### src/rtl/hdmi_pkg.sv
// Shared TMDS constants for the HDMI transmit and receive paths.
// Holds the control tokens, symbol and disparity widths, and small helpers.
package hdmi_pkg;

  localparam int SYM_W = 10;
  localparam int CNT_W = 5;

  localparam logic [SYM_W-1:0] CTRL_TOKEN_00 = 10'b1101010100;
  localparam logic [SYM_W-1:0] CTRL_TOKEN_01 = 10'b0010101011;
  localparam logic [SYM_W-1:0] CTRL_TOKEN_10 = 10'b0101010100;
  localparam logic [SYM_W-1:0] CTRL_TOKEN_11 = 10'b1010101011;
  localparam logic [SYM_W-1:0] CTRL_RESET    = CTRL_TOKEN_00;

  // c is {c1, c0}
  function automatic logic [SYM_W-1:0] ctrl_token(input logic [1:0] c);
    logic [SYM_W-1:0] tok;
    case (c)
      2'b00:   tok = CTRL_TOKEN_00;
      2'b01:   tok = CTRL_TOKEN_01;
      2'b10:   tok = CTRL_TOKEN_10;
      default: tok = CTRL_TOKEN_11;
    endcase
    return tok;
  endfunction

  function automatic logic [3:0] ones8(input logic [7:0] d);
    logic [3:0] n;
    n = 4'd0;
    for (int i = 0; i < 8; i++) n = n + {3'b000, d[i]};
    return n;
  endfunction

endpackage

### src/rtl/hdmi_encoder_if.sv
// Video-side bundle of the HDMI encoder: pixel/sync inputs and TMDS symbol outputs.
// No handshake: every input is sampled on every clk_1x_in edge, every output is valid every clock, and de_out marks pixel vs control symbols.
interface hdmi_encoder_if;
  import hdmi_pkg::*;

  logic [7:0]       pixel_data_b;
  logic [7:0]       pixel_data_g;
  logic [7:0]       pixel_data_r;
  logic             hsync;
  logic             vsync;
  logic             de;
  logic [SYM_W-1:0] tmds_ch0;
  logic [SYM_W-1:0] tmds_ch1;
  logic [SYM_W-1:0] tmds_ch2;
  logic             de_out;

  modport master (
    output pixel_data_b, pixel_data_g, pixel_data_r, hsync, vsync, de,
    input  tmds_ch0, tmds_ch1, tmds_ch2, de_out
  );

  modport slave (
    input  pixel_data_b, pixel_data_g, pixel_data_r, hsync, vsync, de,
    output tmds_ch0, tmds_ch1, tmds_ch2, de_out
  );

endinterface

### src/rtl/tmds_channel_encoder.sv
// One TMDS channel: transition-minimising stage, then DC-balancing stage with
// a running disparity that is cleared by every control period.
module tmds_channel_encoder #(
  parameter logic [hdmi_pkg::SYM_W-1:0] CTRL_RESET = hdmi_pkg::CTRL_RESET
) (
  input  logic       clk_1x_in,
  input  logic       reset_in,
  input  logic [7:0] data,
  input  logic       c0,
  input  logic       c1,
  input  logic       de,
  output logic [9:0] symbol
);
  import hdmi_pkg::*;

  logic [3:0] n1_d;
  logic       use_xnor;
  logic [8:0] q_m;
  logic [3:0] n1q_d;

  always_comb begin
    n1_d     = ones8(data);
    use_xnor = (n1_d > 4'd4) || ((n1_d == 4'd4) && !data[0]);
    q_m[0]   = data[0];
    for (int i = 1; i < 8; i++)
      q_m[i] = use_xnor ? ~(q_m[i-1] ^ data[i]) : (q_m[i-1] ^ data[i]);
    q_m[8]   = ~use_xnor;
    n1q_d    = ones8(q_m[7:0]);
  end

  logic [8:0]              qm_r;
  logic [3:0]              n1_r;
  logic [3:0]              n0_r;
  logic                    de_r;
  logic [1:0]              c_r;
  logic signed [CNT_W-1:0] cnt;

  always_ff @(posedge clk_1x_in) begin
    if (reset_in) begin
      qm_r <= '0;
      n1_r <= '0;
      n0_r <= '0;
      de_r <= 1'b0;
      c_r  <= 2'b00;
    end else begin
      qm_r <= q_m;
      n1_r <= n1q_d;
      n0_r <= 4'd8 - n1q_d;
      de_r <= de;
      c_r  <= {c1, c0};
    end
  end

  logic signed [CNT_W-1:0] diff;
  logic signed [CNT_W-1:0] two_q8;
  logic signed [CNT_W-1:0] two_nq8;
  logic                    balanced;
  logic                    invert;
  logic [9:0]              sym_d;
  logic signed [CNT_W-1:0] cnt_d;

  // cnt equals the exact running ones-minus-zeros of every emitted 10-bit word
  always_comb begin
    diff     = $signed({1'b0, n1_r}) - $signed({1'b0, n0_r});
    two_q8   = {3'b000, qm_r[8], 1'b0};
    two_nq8  = {3'b000, ~qm_r[8], 1'b0};
    balanced = (cnt == '0) || (n1_r == n0_r);
    invert   = (!cnt[CNT_W-1] && (cnt != '0) && (n1_r > n0_r)) ||
               (cnt[CNT_W-1] && (n0_r > n1_r));
    sym_d    = ctrl_token(c_r);
    cnt_d    = '0;
    if (de_r) begin
      if (balanced) begin
        sym_d = {~qm_r[8], qm_r[8], qm_r[8] ? qm_r[7:0] : ~qm_r[7:0]};
        cnt_d = cnt + (qm_r[8] ? diff : -diff);
      end else if (invert) begin
        sym_d = {1'b1, qm_r[8], ~qm_r[7:0]};
        cnt_d = cnt + two_q8 - diff;
      end else begin
        sym_d = {1'b0, qm_r[8], qm_r[7:0]};
        cnt_d = cnt + diff - two_nq8;
      end
    end
  end

  always_ff @(posedge clk_1x_in) begin
    if (reset_in) begin
      symbol <= CTRL_RESET;
      cnt    <= '0;
    end else begin
      symbol <= sym_d;
      cnt    <= cnt_d;
    end
  end

endmodule

### src/rtl/hdmi_encoder.sv
// Three-channel DVI/HDMI TMDS encoder: blue+sync, green, red; 2-clock latency.
// de_out is de delayed to line up with the encoded symbols.
module hdmi_encoder #(
  parameter logic [hdmi_pkg::SYM_W-1:0] CTRL_RESET = hdmi_pkg::CTRL_RESET
) (
  input logic           clk_1x_in,
  input logic           reset_in,
  hdmi_encoder_if.slave vid
);

  tmds_channel_encoder #(.CTRL_RESET(CTRL_RESET)) u_ch0 (
    .clk_1x_in (clk_1x_in),
    .reset_in  (reset_in),
    .data      (vid.pixel_data_b),
    .c0        (vid.hsync),
    .c1        (vid.vsync),
    .de        (vid.de),
    .symbol    (vid.tmds_ch0)
  );

  tmds_channel_encoder #(.CTRL_RESET(CTRL_RESET)) u_ch1 (
    .clk_1x_in (clk_1x_in),
    .reset_in  (reset_in),
    .data      (vid.pixel_data_g),
    .c0        (1'b0),
    .c1        (1'b0),
    .de        (vid.de),
    .symbol    (vid.tmds_ch1)
  );

  tmds_channel_encoder #(.CTRL_RESET(CTRL_RESET)) u_ch2 (
    .clk_1x_in (clk_1x_in),
    .reset_in  (reset_in),
    .data      (vid.pixel_data_r),
    .c0        (1'b0),
    .c1        (1'b0),
    .de        (vid.de),
    .symbol    (vid.tmds_ch2)
  );

  logic [1:0] de_pipe;

  always_ff @(posedge clk_1x_in) begin
    if (reset_in) de_pipe <= 2'b00;
    else          de_pipe <= {de_pipe[0], vid.de};
  end

  assign vid.de_out = de_pipe[1];

endmodule

### src/flat_wrapper.sv
// flat-port wrapper written by rule: the top's interface ports become plain ports
module hdmi_encoder_flat 
#(
  parameter logic [hdmi_pkg::SYM_W-1:0] CTRL_RESET = hdmi_pkg::CTRL_RESET
)
  (clk_1x_in, reset_in, vid_pixel_data_b, vid_pixel_data_g, vid_pixel_data_r, vid_hsync, vid_vsync, vid_de, vid_tmds_ch0, vid_tmds_ch1, vid_tmds_ch2, vid_de_out);
  hdmi_encoder_if vid_i ();
  input logic clk_1x_in;
  input logic reset_in;
  input wire logic [$bits(vid_i.pixel_data_b)-1:0] vid_pixel_data_b;
  input wire logic [$bits(vid_i.pixel_data_g)-1:0] vid_pixel_data_g;
  input wire logic [$bits(vid_i.pixel_data_r)-1:0] vid_pixel_data_r;
  input wire logic [$bits(vid_i.hsync)-1:0] vid_hsync;
  input wire logic [$bits(vid_i.vsync)-1:0] vid_vsync;
  input wire logic [$bits(vid_i.de)-1:0] vid_de;
  output wire logic [$bits(vid_i.tmds_ch0)-1:0] vid_tmds_ch0;
  output wire logic [$bits(vid_i.tmds_ch1)-1:0] vid_tmds_ch1;
  output wire logic [$bits(vid_i.tmds_ch2)-1:0] vid_tmds_ch2;
  output wire logic [$bits(vid_i.de_out)-1:0] vid_de_out;
  assign vid_i.pixel_data_b = vid_pixel_data_b;
  assign vid_i.pixel_data_g = vid_pixel_data_g;
  assign vid_i.pixel_data_r = vid_pixel_data_r;
  assign vid_i.hsync = vid_hsync;
  assign vid_i.vsync = vid_vsync;
  assign vid_i.de = vid_de;
  assign vid_tmds_ch0 = vid_i.tmds_ch0;
  assign vid_tmds_ch1 = vid_i.tmds_ch1;
  assign vid_tmds_ch2 = vid_i.tmds_ch2;
  assign vid_de_out = vid_i.de_out;
  hdmi_encoder #(.CTRL_RESET(CTRL_RESET)) u_core (.clk_1x_in(clk_1x_in), .reset_in(reset_in), .vid(vid_i));
endmodule
### config.mk
export PLATFORM = ihp-sg13g2
export DESIGN_NAME = hdmi_encoder_flat
export DESIGN_NICKNAME = d
export VERILOG_FILES = /design/src/rtl/hdmi_pkg.sv /design/src/rtl/hdmi_encoder_if.sv /design/src/rtl/tmds_channel_encoder.sv /design/src/rtl/hdmi_encoder.sv /design/src/flat_wrapper.sv
export SDC_FILE = /design/constraint.sdc
export NUM_CORES = 1
export LEC_CHECK = 0
export BUFFER_PORTS_ARGS = -buffer_cell sg13g2_buf_4
export CAP_MARGIN = 20
export CORE_MARGIN = 30
export CORE_UTILIZATION = 58
export DETAILED_ROUTE_END_ITERATION = 6
export PLACE_DENSITY = 0.89
export SLEW_MARGIN = 20
export SYNTH_ARGS = -nofsm -noshare
export SYNTH_HDL_FRONTEND = slang
export SYNTH_SLANG_ARGS = --single-unit
### constraint.sdc
create_clock -name clk_1x_in -period 5.01 [get_ports clk_1x_in]
set_clock_uncertainty 0.2 [all_clocks]
set_input_delay 1.002 -clock clk_1x_in [delete_from_list [all_inputs] [get_ports clk_1x_in]]
set_output_delay 1.002 -clock clk_1x_in [all_outputs]
set_load 0.005 [all_outputs]
==> results of run 1 <==
[where the power goes]
part / total [µW] / internal [µW] / switching [µW]
combinational: 1740 / 767 / 969
clock: 698 / 480 / 218
sequential: 1230 / 1160 / 68.4
[critical path, stage by stage]
cell and delay [ns]:
buf_4 0.08, xor2_1 0.29, xor2_1 0.26, xnor2_1 0.21, a22oi_1 0.15, a22oi_1 0.31, nand2_2 0.17, buf_1 0.19
a21o_1 0.14, mux2_1 0.17, xnor2_1 0.25, mux2_1 0.23, xor2_1 0.10, nor2_1 0.07
[metal layers]
metal	global-route usage (%)	up-vias	share of wire [%]
Metal5	0	-	0.084
Metal4	0.0585	3	4.0
Metal3	9.99	209	39
Metal2	19.2	2882	57
Metal1	-	3398	-
[worst paths after layout]
| kind | startpoint | end | slack, ns | cells after the start |
|---|---|---|---|---|
| max | vid_pixel_data_r[0] | u_core.u_ch2.n0_r[2] | 1.36 | 14 |
| min | u_core.u_ch2.qm_r[7] | u_core.u_ch2.symbol[7] | 0.11 | 2 |
| max reg2reg | u_core.u_ch2.n1_r[1] | u_core.u_ch2.cnt[4] | 2.54 | 12 |
| min reg2reg | u_core.u_ch2.qm_r[7] | u_core.u_ch2.symbol[7] | 0.11 | 2 |
[cell type report]
type                       instances  area (µm²)
multi-input combinational        734        7890
fill                            1052        7010
sequential                        91        4460
timing repair buffer             113        1250
clock buffer                      17         749
tie                               91         660
inverter                          31         171
clock inverter                     5        27.2
[sequential cells by signal, indices dropped and copies added (netlist names), 3 cells and up]
| name | cells |
|---|---|
| u_core.u_ch0.symbol | 10 |
| u_core.u_ch0.cnt | 4 |
| u_core.u_ch0.n0_r | 3 |
| u_core.u_ch1.n1_r | 3 |
| u_core.u_ch1.n0_r | 3 |
| u_core.u_ch2.symbol | 10 |
| u_core.u_ch1.qm_r | 9 |
| u_core.u_ch1.cnt | 4 |
| u_core.u_ch1.symbol | 10 |
| u_core.u_ch2.cnt | 4 |
| u_core.u_ch2.n0_r | 3 |
| u_core.u_ch0.n1_r | 3 |
| u_core.u_ch2.n1_r | 3 |
| u_core.u_ch0.qm_r | 9 |
| u_core.u_ch2.qm_r | 9 |
[kinds of logic (layout without fill, tap and decap cells)]
| kind of cell | Yosys count | after routing |
|---|---|---|
| simple gates | 349 | 349 |
| compound gates | 196 | 196 |
| xor+xnor | 166 | 166 |
| buf+inv | 109 | 166 |
| flops | 91 | 91 |
| mux | 23 | 23 |
| other cells | 1 | 91 |
[placed cells by master, fill, tap and decap left out]
cell type and count:
xnor2_1 125, nor2_1 104, dfrbpq_1 91, tiehi 91
o21ai_1 75, nand2_1 59, buf_4 59, a21oi_1 57
buf_1 54, xor2_1 41, inv_1 35, and2_1 30
nand2b_1 24, nor3_1 23, a21o_1 22, mux2_1 22
a22oi_1 21, nand3_1 21, or2_1 20, nor2b_1 19
a221oi_1 19, buf_16 16, nor4_1 11, nand3b_1 10
or3_1 8, and3_1 6, nand4_1 6, and4_1 4
or4_1 1, nand2_2 1, inv_2 1, a21oi_2 1
mux4_1 1, and3_2 1, a21o_2 1, nor4_2 1
buf_8 1
[per-stage QoR]
| stage | instances | util (%) | total power, µW |
|---|---|---|---|
| 5_1_grt | 1082 | 68.4 | 3880 |
| 4_1_cts | 1082 | 68.4 | 3650 |
| 3_5_place_dp | 1060 | 64.9 | 2920 |
| 6_report | 1082 | 68.4 | 3660 |
| 2_1_floorplan | 1025 | - | 2630 |
| 3_3_place_gp | 1060 | 64.9 | 2850 |
==> impl_metrics.csv, run 1 <==
group,metric,value,unit
status,status,"finished, violations left",
status,violations,"max-fanout violations",
global_route,track_usage,7.07,%
power,power.density,241,nW/µm²
critical_path,worstPathMaxFanout,8,
die,fp.dieW,211,µm
synthesis,synth_cell_types,38,
clock_network,clockRootBuffer,"buf_8",
global_route,grt_max_degree,17,
power,max-vdd-ir-drop,2740,µV
detailed_routing,wl,23.9,mm
critical_path,start_kind,"primary input",
global_route,antenna_found_initial,0,
detailed_routing,ant_nets,0,
sta,period_share,72.8,%
synthesis,synthCells,935,
finish,diodes,0,
critical_path,cp-end-kind,"flip-flop",
synthesis,synth_comb_area_leader,"simple AND/OR/NAND/NOR gates",
clock_network,cts_buffer_depth,2,
sta,rsz0062_at_grt,"no",
die,core_region_area,22200,µm²
worst_hold_path,hp-class,"flip-flop to flip-flop",
clock_network,hold_buffers,0,
detailed_routing,metal4_length,956,µm
clock_network,clkLatencyLatePin,0.30,ns
synthesis,synth_xor_area_share,18.2,%
clock_network,cts_made_buffers,17,
critical_path,arrival,3.62,ns
critical_path,cp_data_required_time,4.98,ns
synthesis,synth_top_area_share,33.6,%
critical_path,critical_path_class,"primary input to flip-flop",
sta,finalSetupViolCount,0,
die,die_h,211,µm
detailed_routing,wl_metal2,13.5,mm
synthesis,syn_area,13300,µm²
finish,nNetsFinal,1108,
synthesis,yosysTopAreaCell,"dfrbpq_1",
die,taps,0,
synthesis,synth_ff_type,"dfrbpq_1",
detailed_routing,viasPerCell,6.00,
global_route,grt_pass1_wl,38.4,mm
clock_network,cts_tree,"built",
sta,tns,0,ns
finish,post-route-cell-area,15200,µm²
synthesis,yosys.area_share.simple,22.9,%
detailed_routing,vias,6492,
detailed_routing,drtIter0Drc,443,
die,num_io_pins,60,
synthesis,synth-seq-cells,91,
clock_network,ctsResizeCount,0,
detailed_routing,drc,0,
synthesis,synth_commonest_cells,"xnor2_1 (125), nor2_1 (104), dfrbpq_1 (91)",
detailed_routing,wl_metal3,9.36,mm
global_route,grt.overflow.total,0,
synthesis,synth-compound-area-share,15.2,%
power,leakagePower,0.538,µW
global_route,grt_pass1_vias,6252,
placement,gp_congestion,0.515,
sta,drv_fanout,1,
placement,dpl.hpwl,18.2,mm
sta,worst_slack,1.36,ns
die,die_area,44600,µm²
sta,period_minus_slack,3.65,ns
synthesis,synth.area.mux_share,3.30,%
die,start_util,59.7,%
finish,syn_to_final_growth,14.7,%
sta,slew_violations,0,
clock_network,clkSinkCount,91,
clock_network,h-tree-depth,4,
sta,tightest_slew,0.370,ns
synthesis,synth_most_common_cell,"xnor2_1",
sta,finalHoldViolations,0,
clock_network,clkSlewWorstSetupHoldPaths,0.03,ns
sta,slew-limit-headroom,85.2,%
synthesis,synth_area_leaders,"dfrbpq_1 (34%), xnor2_1 (14%), nor2_1 (5.7%)",
clock_network,postCtsSetupRepairBufs,0,
finish,layout-drive-gt1-share,7.58,%
detailed_routing,wire_per_inst,22.1,µm
placement,pre_cts_slack,1.16,ns
sta,hold_slack,0.108,ns
synthesis,ys_seq_area_share,33.6,%
sta,max_freq,274,MHz
placement,port_buffers,59,
die,num_rows,39,
run,maxCapViolations,0,
placement,placed_area,14400,µm²
synthesis,syn_avg_cell_area,14.2,µm²
synthesis,yosys_warnings,1,
detailed_routing,dr.pass1.iters,5,
(Power assumes the default switching activity.)
==> inputs of run 2 (changes only) <==
--- a/config.mk
+++ b/config.mk
@@ -5,12 +5,13 @@
 export SDC_FILE = /design/constraint.sdc
 export NUM_CORES = 1
 export LEC_CHECK = 0
+export ABC_AREA = 1
 export BUFFER_PORTS_ARGS = -buffer_cell sg13g2_buf_4
 export CAP_MARGIN = 20
 export CORE_MARGIN = 30
-export CORE_UTILIZATION = 58
+export CORE_UTILIZATION = 55
 export DETAILED_ROUTE_END_ITERATION = 6
-export PLACE_DENSITY = 0.89
+export PLACE_DENSITY = 0.9
 export SLEW_MARGIN = 20
 export SYNTH_ARGS = -nofsm -noshare
 export SYNTH_HDL_FRONTEND = slang
==> constraint.sdc (replaced) <==
create_clock -name clk_1x_in -period 3 [get_ports clk_1x_in]
set_clock_uncertainty 0.2 [all_clocks]
set_input_delay 0.6 -clock clk_1x_in [delete_from_list [all_inputs] [get_ports clk_1x_in]]
set_output_delay 0.6 -clock clk_1x_in [all_outputs]
set_load 0.005 [all_outputs]
==> impl_metrics.csv, run 2 <==
group,metric,value,unit
global_route,track_usage,6.81,%
clock_network,cts_tree,"built",
synthesis,syn_avg_cell_area,13.0,µm²
detailed_routing,dr.pass1.iters,4,
power,leakagePower,0.456,µW
power,p_sw_share,37.9,%
detailed_routing,wl,22.8,mm
die,start_util,56.6,%
die,num_rows,37,
global_route,grt_pass1_wl,33.9,mm
synthesis,yosys_warnings,1,
clock_network,cts_buffer_depth,2,
die,die_area,41400,µm²
finish,utilization,72.2,%
detailed_routing,ant_nets,0,
power,pwr-share-seq,30.0,%
finish,layout_commonest_cell,"inv_1",
power,max-vdd-ir-drop,9650,µV
power,p_clk_share,17.2,%
critical_path,start_kind,"primary input",
detailed_routing,drtIter0Drc,336,
sta,rsz0062_at_grt,"yes",
critical_path,critical_path_class,"primary input to flip-flop",
die,taps,0,
finish,syn_to_final_growth,27.6,%
sta,drv_fanout,1,
power,switching_power,2580,µW
synthesis,synth_commonest_cells,"nand2_1 (145), inv_1 (122), nor2_1 (101)",
global_route,grt.overflow.total,0,
global_route,grt_pass1_vias,5621,
critical_path,worstPathMaxFanout,4,
synthesis,synth_top_area_share,39.4,%
global_route,grt_max_degree,17,
clock_network,clockRootBuffer,"buf_8",
sta,slew_violations,0,
clock_network,clkSinkCount,91,
run,maxCapViolations,0,
finish,layout-drive-gt1-share,13.8,%
synthesis,synth_most_common_cell,"nand2_1",
synthesis,synth_ff_type,"dfrbpq_1",
die,fp.dieW,203,µm
placement,placed_area,13100,µm²
sta,worst_slack,-0.0449,ns
die,core_region_area,20000,µm²
detailed_routing,vias,6119,
power,internal_power,4230,µW
critical_path,r2r_cells,13,
detailed_routing,viasPerCell,5.48,
critical_path,arrival,3.01,ns
placement,gp_congestion,0.517,
power,combPwrFrac,52.8,%
clock_network,clkLatencyLatePin,0.30,ns
critical_path,cp-end-kind,"flip-flop",
synthesis,synth_area_leaders,"dfrbpq_1 (39%), xnor2_1 (11%), nand2_1 (9.3%)",
worst_hold_path,holdPathStages,1,
die,die_h,203,µm
detailed_routing,drc,0,
synthesis,yosysTopAreaCell,"dfrbpq_1",
detailed_routing,wire_per_inst,20.4,µm
synthesis,syn_area,11300,µm²
synthesis,synth_cell_types,28,
finish,diodes,0,
status,status,"finished, violations left",
status,violations,"max-fanout violations, negative setup slack",
clock_network,clkSlewWorstSetupHoldPaths,0.03,ns
synthesis,synth-seq-cells,91,
sta,period_minus_slack,3.04,ns
sta,finalSetupViolCount,2,
finish,top_regs,"u_core.u_ch0.symbol: 10 flops, u_core.u_ch1.symbol: 10 flops, u_core.u_ch2.symbol: 10 flops",
placement,dpl.hpwl,15.5,mm
worst_hold_path,hp-class,"flip-flop to flip-flop",
global_route,antenna_found_initial,0,
clock_network,h-tree-depth,4,
finish,nNetsFinal,1143,
die,num_io_pins,60,
clock_network,hold_buffers,0,
synthesis,synthCells,868,
placement,port_buffers,59,
finish,post-route-cell-area,14400,µm²
clock_network,cts_made_buffers,17,
critical_path,cp_data_required_time,2.97,ns
power,power.density,472,nW/µm²
synthesis,ys_seq_area_share,39.4,%
sta,max_freq,328,MHz
sta,tightest_slew,0.399,ns
sta,period_share,101,%
finish,final_cell_mix,"inv_1 (124), nand2_1 (118), nor2_1 (97)",
sta,finalHoldViolations,0,
sta,slew-limit-headroom,84.1,%
==> run 2: cell count changes in the layout (fill, tap and decap cells not counted), sizes merged, moves of 22 or more <==
cell   change
and2      -22
buf       +43
inv       +93
mux2      -22
nand2    +106
nand3     +25
o21ai     -24
xnor2     -36
xor2      -25
==> run 2: cells by family (layout without fill, tap and decap cells) <==
| kind of cell | Yosys count | after routing | share of synthesized area, % |
|---|---|---|---|
| AO/OA/AOI/OAI | 135 | 135 | 11.3 |
| XOR/XNOR | 105 | 105 | 13.5 |
| buffers and inverters | 143 | 302 | 7.52 |
| flip-flops | 91 | 91 | 39.4 |
| other | 1 | 91 | 0.0641 |
| AND/OR/NAND/NOR | 393 | 393 | 28.3 |
==> run 2: worst paths after layout <==
path / start / to / slack [ns]
max: vid_pixel_data_r[0] / u_core.u_ch2.n0_r[2] / -0.04
max reg2reg: u_core.u_ch1.n1_r[1] / u_core.u_ch1.symbol[3] / 0.51
min reg2reg: u_core.u_ch1.qm_r[1] / u_core.u_ch1.symbol[1] / 0.08
min: u_core.u_ch1.qm_r[1] / u_core.u_ch1.symbol[1] / 0.08
==> run 2: what timing repair did <==
item | CTS | global route
setup buffers | 4 | 34
setup endpoints to repair | 1 | 14
cloned | 0 | 0
pin swaps | 2 | 55
gates resized for setup | 2 | 52
==> run 2: final cells by class <==
class                           instances  area [µm²]
Tie cell                               91         660
Clock buffer                           17         749
Clock inverter                          5        27.2
Fill cell                             881        5560
Multi-Input combinational cell        633        6170
Sequential cell                        91        4460
Timing Repair Buffer                  156        1690
Inverter                              124         691
==> run 2: critical path, stage by stage <==
cell	delay (ns)
buf_16	0.05
inv_4	0.02
nand2_2	0.04
nand3_1	0.13
nand3_1	0.11
nand3_1	0.17
nand2_2	0.08
nand2_2	0.06
a21oi_1	0.10
nor2_1	0.07
nor2_1	0.06
nor2_1	0.05
nor2b_2	0.07
nand3_1	0.16
nand2_2	0.08
nand2_2	0.08
nand3_1	0.08
nand3_1	0.18
nand3_1	0.13
nand3_1	0.17
nand3_1	0.12
nand2_2	0.07
nor2_2	0.08
inv_1	0.06
nand2_2	0.06
nand2_2	0.07
nor2b_1	0.07
==> run 2: power groups by stage <==
stage / clock network [µW] / registers (µW) / logic [µW]
floorplan: 0 / 2020 / 2640
global placement: 0 / 2040 / 3120
detailed placement: 0 / 2050 / 3240
CTS: 1180 / 2040 / 3340
global route: 1230 / 2060 / 3970
finish: 1170 / 2040 / 3590
==> run 2: through the flow <==
stage,std cells,TNS (ns),setup slack (ns),power [µW],hold WS [ns]
6_report,1117,-0.0651,-0.0449,6810,0.0754
5_1_grt,1117,-1.97,-0.239,7260,0.0746
2_1_floorplan,958,-0.263,-0.0947,4660,0.0495
3_3_place_gp,1059,-0.119,-0.0702,5160,0.0513
3_5_place_dp,1059,-1.45,-0.180,5300,0.0552
4_1_cts,1085,0,0.00379,6570,0.0571
==> run 2: routing by layer <==
metal	track usage [%]	share of wire (%)	routed length, µm	vias to the layer above
Metal1	-	-	-	3202
Metal2	18.3	56	12700	2656
Metal3	9.65	38	8560	261
Metal4	0.231	6.7	1520	0
Metal5	0	0	0	-
==> inputs of run 3 (changes only) <==
--- a/config.mk
+++ b/config.mk
@@ -12,6 +12,7 @@
 export CORE_UTILIZATION = 55
 export DETAILED_ROUTE_END_ITERATION = 6
 export PLACE_DENSITY = 0.9
+export RECOVER_POWER = 25
 export SLEW_MARGIN = 20
 export SYNTH_ARGS = -nofsm -noshare
 export SYNTH_HDL_FRONTEND = slang
==> impl_metrics.csv, run 3 (synthesis gave the netlist of run 2 again) <==
group,metric,value,unit
critical_path,arrival,3.03,ns
critical_path,worstReg2RegStart,"u_core.u_ch1.n1_r[1]",
global_route,grt_pass1_wl,33.9,mm
sta,worst_slack,-0.0668,ns
finish,top_regs,"u_core.u_ch0.symbol: 10 flops, u_core.u_ch1.symbol: 10 flops, u_core.u_ch2.symbol: 10 flops",
clock_network,h-tree-depth,4,
power,pwr-share-seq,30.0,%
power,power,6800,µW
clock_network,cts_made_buffers,17,
die,die_h,203,µm
die,fp.dieW,203,µm
finish,layout-drive-gt1-share,11.9,%
die,core_region_area,20000,µm²
detailed_routing,ant_nets,0,
detailed_routing,wl,22.8,mm
detailed_routing,drc,0,
critical_path,worstPathMaxFanout,4,
critical_path,crit_start,"vid_pixel_data_r[0]",
power,switching_power,2580,µW
power,max-vdd-ir-drop,9650,µV
die,die_area,41400,µm²
critical_path,critical_path_class,"primary input to flip-flop",
clock_network,clkLatencyLatePin,0.30,ns
sta,tightest_slew,0.411,ns
detailed_routing,dr.pass1.iters,4,
power,p_clk_share,17.2,%
critical_path,cp-end-kind,"flip-flop",
status,status,"finished, violations left",
sta,drv_fanout,1,
finish,diodes,0,
worst_hold_path,hp-start,"u_core.u_ch1.qm_r[1]",
die,taps,0,
critical_path,cp_data_required_time,2.97,ns
placement,gp_congestion,0.517,
global_route,antenna_found_initial,0,
sta,slew_violations,0,
detailed_routing,vias,6099,
power,p_sw_share,37.9,%
sta,tns,-0.127,ns
detailed_routing,wl_metal2,12.8,mm
finish,syn_to_final_growth,27.1,%
placement,pre_cts_slack,-0.180,ns
finish,layout.cells.non_filler,1117,
detailed_routing,wl_metal3,8.55,mm
clock_network,clkSinkCount,91,
global_route,grt_pass1_vias,5621,
power,leakagePower,0.456,µW
power,internal_power,4220,µW
clock_network,cts_buffer_depth,2,
sta,finalHoldViolations,0,
placement,place_inst,1059,
sta,max_freq,326,MHz
die,num_io_pins,60,
sta,period_minus_slack,3.07,ns
detailed_routing,wire_per_inst,20.4,µm
sta,rsz0062_at_grt,"yes",
finish,layout_commonest_cell,"inv_1",
detailed_routing,highest_layer,"Metal5",
power,combPwrFrac,52.8,%
status,violations,"max-fanout violations, negative setup slack",
global_route,grt.overflow.total,0,
detailed_routing,viasPerCell,5.46,
finish,nNetsFinal,1143,
clock_network,cts_tree,"built",
sta,period_share,102,%
power,power.density,473,nW/µm²
sta,finalSetupViolCount,3,
run,maxCapViolations,0,
placement,port_buffers,59,
clock_network,clkSlewWorstSetupHoldPaths,0.03,ns
sta,hold_slack,0.0753,ns
die,start_util,56.6,%
sta,slew-limit-headroom,83.6,%
worst_hold_path,hp-class,"flip-flop to flip-flop",
placement,dpl.hpwl,15.5,mm
critical_path,start_kind,"primary input",
global_route,track_usage,6.81,%
detailed_routing,drtIter0Drc,389,
global_route,grt_max_degree,17,
detailed_routing,metal4_length,1.45,mm
finish,final_cell_mix,"inv_1 (124), nand2_1 (118), buf_1 (98)",
clock_network,clockRootBuffer,"buf_8",
die,num_rows,37,
[run 3: power by group through the flow]
stage | Clock, µW | Combinational, µW | Sequential [µW]
final | 1170 | 3590 | 2040
after global routing | 1230 | 3960 | 2060
after CTS | 1180 | 3340 | 2040
after detailed placement | 0 | 3240 | 2050
after global placement | 0 | 3120 | 2040
after floorplan | 0 | 2640 | 2020
[run 3: final timing paths]
path                       endpoint  slack, ns  depth (start not counted)
max            u_core.u_ch2.n0_r[2]      -0.07                         27
min          u_core.u_ch1.symbol[1]       0.08                          1
max reg2reg  u_core.u_ch1.symbol[3]       0.52                         13
min reg2reg  u_core.u_ch1.symbol[1]       0.08                          1
[run 3: repair_timing]
item / 4_1_cts / 5_1_grt
hold buffers: 0 / 0
setup buffers: 4 / 34
pin swaps: 2 / 55
resized for setup: 2 / 52
setup endpoints to repair: 1 / 14
[run 3: per-stage QoR]
stage | area [µm²] | util, %
after floorplan | 12000 | -
after global placement | 13100 | 65.5
after detailed placement | 13100 | 65.5
after CTS | 13900 | 69.6
after global routing | 14400 | 71.9
final | 14400 | 71.9
[run 3: layout make-up]
class                   count  area, µm²
multi-input cells         633       6170
fillers                   885       5620
flip-flops and latches     91       4460
repair buffers            156       1630
clock buffers              17        749
inverters                 124        691
tie cells                  91        660
clock inverters             5       27.2
[run 3: critical path, stage by stage]
cell	delay, ns
buf_16	0.05
inv_4	0.02
nand2_2	0.04
nand3_1	0.13
nand3_1	0.11
nand3_1	0.17
nand2_2	0.08
nand2_2	0.06
a21oi_1	0.10
nor2_1	0.07
nor2_1	0.06
nor2_1	0.05
nor2b_2	0.07
nand3_1	0.16
nand2_2	0.08
nand2_2	0.08
nand3_1	0.08
nand3_1	0.19
nand3_1	0.13
nand3_1	0.18
nand3_1	0.12
nand2_2	0.07
nor2_2	0.08
inv_1	0.06
nand2_2	0.06
nand2_2	0.07
nor2b_1	0.07
[run 3: metal layers]
metal	up-vias	GRT usage (%)
Metal2	2652	18.3
Metal3	246	9.65
Metal5	-	0
Metal1	3199	-
Metal4	2	0.231
